==> src/rtl/mips_muldiv_if.sv <==
// Core-to-HI/LO-unit bus: instruction operands in, architectural HI/LO and handshake out.
interface mips_muldiv_if #(
    parameter int WIDTH = 32
);
    logic             op_valid;
    logic [2:0]       op_code;
    logic [WIDTH-1:0] op_a;
    logic [WIDTH-1:0] op_b;
    logic             mf_req;
    logic [WIDTH-1:0] hi;
    logic [WIDTH-1:0] lo;
    logic             busy;
    logic             done;
    logic             stall;

    modport master (
        output op_valid, op_code, op_a, op_b, mf_req,
        input  hi, lo, busy, done, stall
    );

    modport slave (
        input  op_valid, op_code, op_a, op_b, mf_req,
        output hi, lo, busy, done, stall
    );
endinterface

==> src/rtl/mips_muldiv_unit.sv <==
// Iterative MIPS multiply/divide engine owning HI/LO; retires BITS_PER_CYCLE bits per cycle
// and stalls the core while a result is pending.
module mips_muldiv_unit #(
    parameter int WIDTH          = 32,
    parameter int BITS_PER_CYCLE = 1
) (
    input  logic          clk,
    input  logic          reset,
    input  logic          clock_enable,
    mips_muldiv_if.slave  bus
);
    localparam int ITER_N = WIDTH / BITS_PER_CYCLE;
    localparam int CNT_W  = (ITER_N > 1) ? $clog2(ITER_N) : 1;
    localparam int PW     = 2 * WIDTH;

    typedef enum logic [1:0] {
        ST_IDLE = 2'd0,
        ST_ITER = 2'd1,
        ST_FIX  = 2'd2
    } state_t;

    state_t           state_r, state_s;
    logic [CNT_W-1:0] cnt_r;
    logic [WIDTH-1:0] work_hi_r, work_lo_r, mcand_r, a_raw_r;
    logic             sign_r, dsign_r, dz_r, is_div_r;
    logic [WIDTH-1:0] hi_r, lo_r;
    logic             busy_r, done_r;

    logic             accept_s, start_s, is_signed_s, is_div_s, a_neg_s, b_neg_s;
    logic [WIDTH-1:0] abs_a_s, abs_b_s;
    logic [WIDTH-1:0] iter_hi_s, iter_lo_s, diff_s;
    logic [WIDTH:0]   sum_s;
    logic             ge_s;
    logic [PW-1:0]    prod_neg_s;
    logic [WIDTH-1:0] fix_hi_s, fix_lo_s;

    assign accept_s    = bus.op_valid & (state_r == ST_IDLE) & clock_enable & (bus.op_code <= 3'd5);
    assign start_s     = accept_s & (bus.op_code <= 3'd3);
    assign is_signed_s = (bus.op_code == 3'd0) | (bus.op_code == 3'd2);
    assign is_div_s    = (bus.op_code == 3'd2) | (bus.op_code == 3'd3);
    assign a_neg_s     = is_signed_s & bus.op_a[WIDTH-1];
    assign b_neg_s     = is_signed_s & bus.op_b[WIDTH-1];
    assign abs_a_s     = a_neg_s ? (~bus.op_a + WIDTH'(1)) : bus.op_a;
    assign abs_b_s     = b_neg_s ? (~bus.op_b + WIDTH'(1)) : bus.op_b;

    // FSM state register
    always_ff @(posedge clk or negedge reset) begin
        if (!reset) begin
            state_r <= ST_IDLE;
        end else if (clock_enable) begin
            state_r <= state_s;
        end
    end

    // FSM next-state logic
    always_comb begin
        state_s = state_r;
        case (state_r)
            ST_IDLE: if (start_s) state_s = ST_ITER; else state_s = ST_IDLE;
            ST_ITER: if (cnt_r == '0) state_s = ST_FIX; else state_s = ST_ITER;
            ST_FIX:  state_s = ST_IDLE;
            default: state_s = ST_IDLE;
        endcase
    end

    // One iteration: BITS_PER_CYCLE shift-add (multiply) or restoring-subtract (divide) steps
    always_comb begin
        iter_hi_s = work_hi_r;
        iter_lo_s = work_lo_r;
        sum_s     = '0;
        diff_s    = '0;
        ge_s      = 1'b0;
        for (int i = 0; i < BITS_PER_CYCLE; i++) begin
            if (is_div_r) begin
                ge_s   = ({1'b0, iter_hi_s, iter_lo_s[WIDTH-1]} >= {2'b00, mcand_r});
                diff_s = {iter_hi_s[WIDTH-2:0], iter_lo_s[WIDTH-1]} - mcand_r;
                if (ge_s) iter_hi_s = diff_s;
                else      iter_hi_s = {iter_hi_s[WIDTH-2:0], iter_lo_s[WIDTH-1]};
                iter_lo_s = {iter_lo_s[WIDTH-2:0], ge_s};
            end else begin
                sum_s     = {1'b0, iter_hi_s} + (iter_lo_s[0] ? {1'b0, mcand_r} : {(WIDTH+1){1'b0}});
                iter_lo_s = {sum_s[0], iter_lo_s[WIDTH-1:1]};
                iter_hi_s = sum_s[WIDTH:1];
            end
        end
    end

    // Sign correction of the unsigned result; divide-by-zero returns the raw dividend in HI
    always_comb begin
        fix_hi_s   = work_hi_r;
        fix_lo_s   = work_lo_r;
        prod_neg_s = ~{work_hi_r, work_lo_r} + PW'(1);
        if (!is_div_r) begin
            if (sign_r) {fix_hi_s, fix_lo_s} = prod_neg_s;
            else        {fix_hi_s, fix_lo_s} = {work_hi_r, work_lo_r};
        end else if (dz_r) begin
            fix_hi_s = a_raw_r;
            fix_lo_s = work_lo_r;
        end else begin
            fix_lo_s = sign_r  ? (~work_lo_r + WIDTH'(1)) : work_lo_r;
            fix_hi_s = dsign_r ? (~work_hi_r + WIDTH'(1)) : work_hi_r;
        end
    end

    // Datapath, counter, HI/LO and handshake registers
    always_ff @(posedge clk or negedge reset) begin
        if (!reset) begin
            cnt_r     <= '0;
            work_hi_r <= '0;
            work_lo_r <= '0;
            mcand_r   <= '0;
            a_raw_r   <= '0;
            sign_r    <= 1'b0;
            dsign_r   <= 1'b0;
            dz_r      <= 1'b0;
            is_div_r  <= 1'b0;
            hi_r      <= '0;
            lo_r      <= '0;
            busy_r    <= 1'b0;
            done_r    <= 1'b0;
        end else if (clock_enable) begin
            busy_r <= (state_s != ST_IDLE);
            done_r <= (state_r == ST_FIX);
            case (state_r)
                ST_IDLE: begin
                    if (start_s) begin
                        cnt_r     <= CNT_W'(ITER_N - 1);
                        work_hi_r <= '0;
                        work_lo_r <= is_div_s ? abs_a_s : abs_b_s;
                        mcand_r   <= is_div_s ? abs_b_s : abs_a_s;
                        a_raw_r   <= bus.op_a;
                        sign_r    <= a_neg_s ^ b_neg_s;
                        dsign_r   <= a_neg_s;
                        dz_r      <= is_div_s & (bus.op_b == '0);
                        is_div_r  <= is_div_s;
                    end else if (accept_s && bus.op_code == 3'd4) begin
                        hi_r <= bus.op_a;
                    end else if (accept_s && bus.op_code == 3'd5) begin
                        lo_r <= bus.op_a;
                    end
                end
                ST_ITER: begin
                    work_hi_r <= iter_hi_s;
                    work_lo_r <= iter_lo_s;
                    if (cnt_r != '0) cnt_r <= cnt_r - CNT_W'(1);
                end
                ST_FIX: begin
                    hi_r <= fix_hi_s;
                    lo_r <= fix_lo_s;
                end
                default: ;
            endcase
        end
    end

    assign bus.hi    = hi_r;
    assign bus.lo    = lo_r;
    assign bus.busy  = busy_r;
    assign bus.done  = done_r;
    assign bus.stall = busy_r & (bus.op_valid | bus.mf_req);
endmodule

==> src/flat_wrapper.sv <==
// flat-port wrapper written by rule: the top's interface ports become plain ports
module mips_muldiv_unit_flat 
#(
    parameter int WIDTH          = 32,
    parameter int BITS_PER_CYCLE = 1
)
  (clk, reset, clock_enable, bus_op_valid, bus_op_code, bus_op_a, bus_op_b, bus_mf_req, bus_hi, bus_lo, bus_busy, bus_done, bus_stall);
  mips_muldiv_if #(.WIDTH(WIDTH)) bus_i ();
  input  logic clk;
  input  logic reset;
  input  logic clock_enable;
  input wire logic [$bits(bus_i.op_valid)-1:0] bus_op_valid;
  input wire logic [$bits(bus_i.op_code)-1:0] bus_op_code;
  input wire logic [$bits(bus_i.op_a)-1:0] bus_op_a;
  input wire logic [$bits(bus_i.op_b)-1:0] bus_op_b;
  input wire logic [$bits(bus_i.mf_req)-1:0] bus_mf_req;
  output wire logic [$bits(bus_i.hi)-1:0] bus_hi;
  output wire logic [$bits(bus_i.lo)-1:0] bus_lo;
  output wire logic [$bits(bus_i.busy)-1:0] bus_busy;
  output wire logic [$bits(bus_i.done)-1:0] bus_done;
  output wire logic [$bits(bus_i.stall)-1:0] bus_stall;
  assign bus_i.op_valid = bus_op_valid;
  assign bus_i.op_code = bus_op_code;
  assign bus_i.op_a = bus_op_a;
  assign bus_i.op_b = bus_op_b;
  assign bus_i.mf_req = bus_mf_req;
  assign bus_hi = bus_i.hi;
  assign bus_lo = bus_i.lo;
  assign bus_busy = bus_i.busy;
  assign bus_done = bus_i.done;
  assign bus_stall = bus_i.stall;
  mips_muldiv_unit #(.WIDTH(WIDTH), .BITS_PER_CYCLE(BITS_PER_CYCLE)) u_core (.clk(clk), .reset(reset), .clock_enable(clock_enable), .bus(bus_i));
endmodule
==> config.mk <==
export PLATFORM = ihp-sg13g2
export DESIGN_NAME = mips_muldiv_unit_flat
export DESIGN_NICKNAME = d
export VERILOG_FILES = /design/src/rtl/mips_muldiv_if.sv /design/src/rtl/mips_muldiv_unit.sv /design/src/flat_wrapper.sv
export SDC_FILE = /design/constraint.sdc
export NUM_CORES = 1
export LEC_CHECK = 0
export BUFFER_PORTS_ARGS = -buffer_cell sg13g2_buf_2
export CELL_PAD_IN_SITES_DETAIL_PLACEMENT = 2
export CELL_PAD_IN_SITES_GLOBAL_PLACEMENT = 2
export CORE_ASPECT_RATIO = 0.75
export CORE_MARGIN = 20
export CORE_UTILIZATION = 35
export DETAILED_ROUTE_END_ITERATION = 12
export GPL_TIMING_DRIVEN = 0
export MAX_ROUTING_LAYER = Metal4
export PLACE_DENSITY = 0.77
export SYNTH_ARGS = -nofsm -noshare
export SYNTH_HDL_FRONTEND = slang
export SYNTH_SLANG_ARGS = --single-unit
==> constraint.sdc <==
create_clock -name clk -period 2.1 [get_ports clk]
set_clock_uncertainty 0.1 [all_clocks]
set_input_delay 0.21 -clock clk [delete_from_list [all_inputs] [get_ports clk]]
set_output_delay 0.21 -clock clk [all_outputs]
set_load 0.005 [all_outputs]
==> flow_summary_export.csv <==
group,metric,value,unit
cells_and_area,register_area,10100,um2
worst_hold_path,hold_class,"in -> reg",
power,peakVddDrop,78.3,mV
logic_synthesis,synth-seq-cells,205,
timing,final.setup.tns,-51.35,ns
logic_synthesis,synth.top_cell.area_share,0.300,
floorplan,core_region_area,94400,um2
grt,grt_max_degree,9,
timing,rsz0062_at_grt,"yes",
grt,antenna_found_initial,0,
worst_hold_path,hp-start,"bus_op_a[25]",
timing,hold_violations,0,
timing,slew_headroom,0.755,
grt,grt_pass1_vias,22900,
cells_and_area,fin_cells,3145,
critical_path,timing.critical_path.from,"u_core.work_hi_r[9]",
clocking,clk_pin_slew,0.03,ns
critical_path,rr_worst_depth,18,
logic_synthesis,syn_inst,2609,
place,dp_hpwl,116000,um
critical_path,cp_cell_sequence,"buf_2 -> buf_8 -> nand2b_1 -> nand4_1 -> nor3_2 -> or3_1 -> o21ai_1 -> buf_2 -> o21ai_1 -> buf_2 -> a221oi_1 -> buf_4 -> o21ai_1 -> buf_2 -> nand4_1 -> xnor2_1 -> o21ai_1 -> o21ai_1",
critical_path,worstSetupPathDepth,18,
power,internal_power,17.7,mW
place,placed_cell_area,36100,um2
critical_path,critPathMostFrequentCell,"o21ai_1",
logic_synthesis,synth_area_per_cell,12.8,um2
critical_path,r2r-end,"u_core.work_hi_r[7]",
floorplan,num_rows,70,
floorplan,start_util,0.354,
timing,slew_violations,0,
logic_synthesis,ys_warn_count,1,
critical_path,worstSetupPathType,"reg -> reg",
power,powerDensity,741,nW/um2
place,port_buffers,107,
clocking,cts-root-buf,"buf_16",
critical_path,timing.rr.start,"u_core.work_hi_r[9]",
critical_path,end_kind,"register",
clocking,htree_num_levels,2,
floorplan,nWellTaps,0,
clocking,clock_latency,0.27,ns
power,p_comb_frac,0.605,
timing,drv_fanout,0,
critical_path,cp.required,2.14,ns
cells_and_area,final_util,0.439,
run,cap_viol_max_count,0,
critical_path,crit_end,"u_core.work_hi_r[7]",
logic_synthesis,yosys-top-cells-area,"dfrbpq_1 (30%), o21ai_1 (10%), xnor2_1 (8.1%)",
cells_and_area,multi_input_area,20800,um2
floorplan,die_height,308,um
floorplan,dieArea,122000,um2
grt,grt_remaining_overflow,0,
grt,track_usage,0.214,
logic_synthesis,syn_area,33400,um2
floorplan,die_w,397,um
logic_synthesis,yosysSeqAreaShare,0.300,
critical_path,rrSetupSlack,-0.95,ns
timing,fmax,0.328,GHz
cells_and_area,final_area,41400,um2
routing,drtIter0Drc,1652,
cells_and_area,fillers,6376,
power,clock_power_share,0.123,
timing,finalWorstSetupSlack,-0.948,ns
logic_synthesis,ys_types,37,
critical_path,cp.arrival,3.09,ns
power,p_leak,3510,nW
cells_and_area,area_growth,23.9,%
critical_path,slowest_stage,"nand4_1",
critical_path,crit_fanout,8,
cells_and_area,layout-drive-gt1-share,0.149,
routing,via_per_inst,7.11,
logic_synthesis,yosys-top-cells-count,"o21ai_1 (368), nand2_1 (300), buf_1 (290)",
routing,dr_total_vias,22400,
timing,setup_viol,101,
logic_synthesis,synth_largest_area_cell,"dfrbpq_1",
place,gp_congestion,0.666,
routing,drc,0,
cells_and_area,antenna_cells,0,
place,pre_cts_ws,-2.86,ns
logic_synthesis,yosysMostFrequentCell,"o21ai_1",
clocking,hold_buffers,0,
routing,wl_per_cell,48.3,um
power,power_frac_seq,0.272,
run_status,violations,"negative setup slack",
logic_synthesis,synthFlopType,"dfrbpq_1",
floorplan,ios,139,
routing,drt_first_pass_iters,6,
timing,finalCriticalPeriod,3.05,ns
clocking,ctsLongestPathBuffers,3,
routing,ant_nets,0,
clocking,clock-sinks,205,
clocking,cts_tree,"built",
critical_path,critPathMaxStageDelay,0.48,ns
critical_path,cp_top_family,"simple AND/OR/NAND/NOR gates",
cells_and_area,final_nets,3216,
power,p_sw_frac,0.422,
critical_path,start_kind,"register",
critical_path,critical_path_buf_inv_count,6,
logic_synthesis,synth_fp_nets,2681,
power,p_sw,13.0,mW
grt,grt_pass1_wl,209000,um
timing,tightest_slew,0.614,ns
clocking,cts_made_buffers,31,
routing,routed_wl,152000,um
place,dp.cells,2928,
run_status,run_status,"finished with violations",
timing,fin_crit_sh,1.45,
[what timing repair did]
item | 4_1_cts | 5_1_grt
setup buffers | 215 | 96
pin swaps | 75 | 115
setup endpoints to repair | 186 | 185
gates resized for setup | 254 | 152
[worst min-delay path by stage]
stage | endpoint | cells after the start
2_1_floorplan | u_core.a_raw_r[10] | 2
3_3_place_gp | u_core.bus.lo[20] | 2
3_5_place_dp | u_core.bus.lo[0] | 2
4_1_cts | u_core.a_raw_r[2] | 2
5_1_grt | u_core.a_raw_r[21] | 2
6_report | u_core.bus.lo[25] | 3
[logic make-up after synthesis]
group	after synthesis	share of synthesized area
AOI/OAI and AO/OA	712	0.206
xor gates and xnor gates	254	0.110
DFF	205	0.300
buffers and inverters	420	0.0944
and+or+nand+nor	914	0.233
muxes	104	0.0565
[cell usage in the layout, fill, tap and decap left out, drive strengths merged, types with 13 or more instances in the layout]
cell type / synthesis / layout
buf: 337 / 873
o21ai: 368 / 368
nand2: 300 / 300
a21oi: 211 / 211
dfrbpq: 205 / 205
nor2: 204 / 204
xnor2: 187 / 187
mux2: 104 / 104
inv: 83 / 83
nand2b: 79 / 79
a22oi: 75 / 75
nor3: 75 / 75
xor2: 67 / 67
nand3: 47 / 47
nor2b: 43 / 43
and2: 41 / 41
or2: 37 / 37
a221oi: 34 / 34
a21o: 24 / 24
nor4: 24 / 24
nand4: 21 / 21
nand3b: 13 / 13
[layout make-up]
class	count	area share
multi-input combinational	1984	0.503
sequential	205	0.243
timing repair buffer	529	0.131
buffer	310	0.0754
clock buffer	34	0.0367
inverter	83	0.0115
[stage by stage]
stage               hold WS [ns]  total power [mW]
floorplan                  0.160              17.8
global placement           0.174              21.9
detailed placement         0.180              23.2
CTS                       0.0308              29.2
global route              0.0732              31.9
finish                    0.0936              30.7
[worst reg2reg max path: stages (launching register included)]
cell      delay [ns]
dfrbpq_1        0.17
buf_2           0.09
buf_8           0.09
nand2b_1        0.08
nand4_1         0.20
nor3_2          0.22
or3_1           0.14
o21ai_1         0.12
buf_2           0.11
o21ai_1         0.09
buf_2           0.13
a221oi_1        0.12
buf_4           0.13
o21ai_1         0.12
buf_2           0.12
nand4_1         0.48
xnor2_1         0.21
o21ai_1         0.11
o21ai_1         0.09
[power by group through the flow]
stage / Combinational (mW) / Sequential [mW] / Clock, mW
final: 18.6 / 8.36 / 3.79
after global routing: 19.6 / 8.45 / 3.86
after CTS: 17.2 / 8.26 / 3.69
after detailed placement: 15.0 / 8.22 / 0
after global placement: 13.6 / 8.21 / 0
after floorplan: 9.70 / 8.07 / 0
[sequential cells by signal, summed over array words and instances (netlist names)]
name	count
u_core.is_div_r	1
u_core.sign_r	1
u_core.dsign_r	1
u_core.dz_r	1
u_core.a_raw_r	32
u_core.mcand_r	32
u_core.state_r	2
u_core.bus.done	1
u_core.bus.busy	1
u_core.bus.lo	32
u_core.cnt_r	5
u_core.work_lo_r	32
u_core.bus.hi	32
u_core.work_hi_r	32
[per-layer routing]
layer | routed length (um) | GRT usage | vias up
Metal1 | - | - | 10000
Metal2 | 69600 | 0.339 | 11400
Metal3 | 75600 | 0.279 | 928
Metal4 | 6730 | 0.00486 | 0
Metal5 | 0 | - | -
Note: power is estimated with default switching activity, not from simulation.
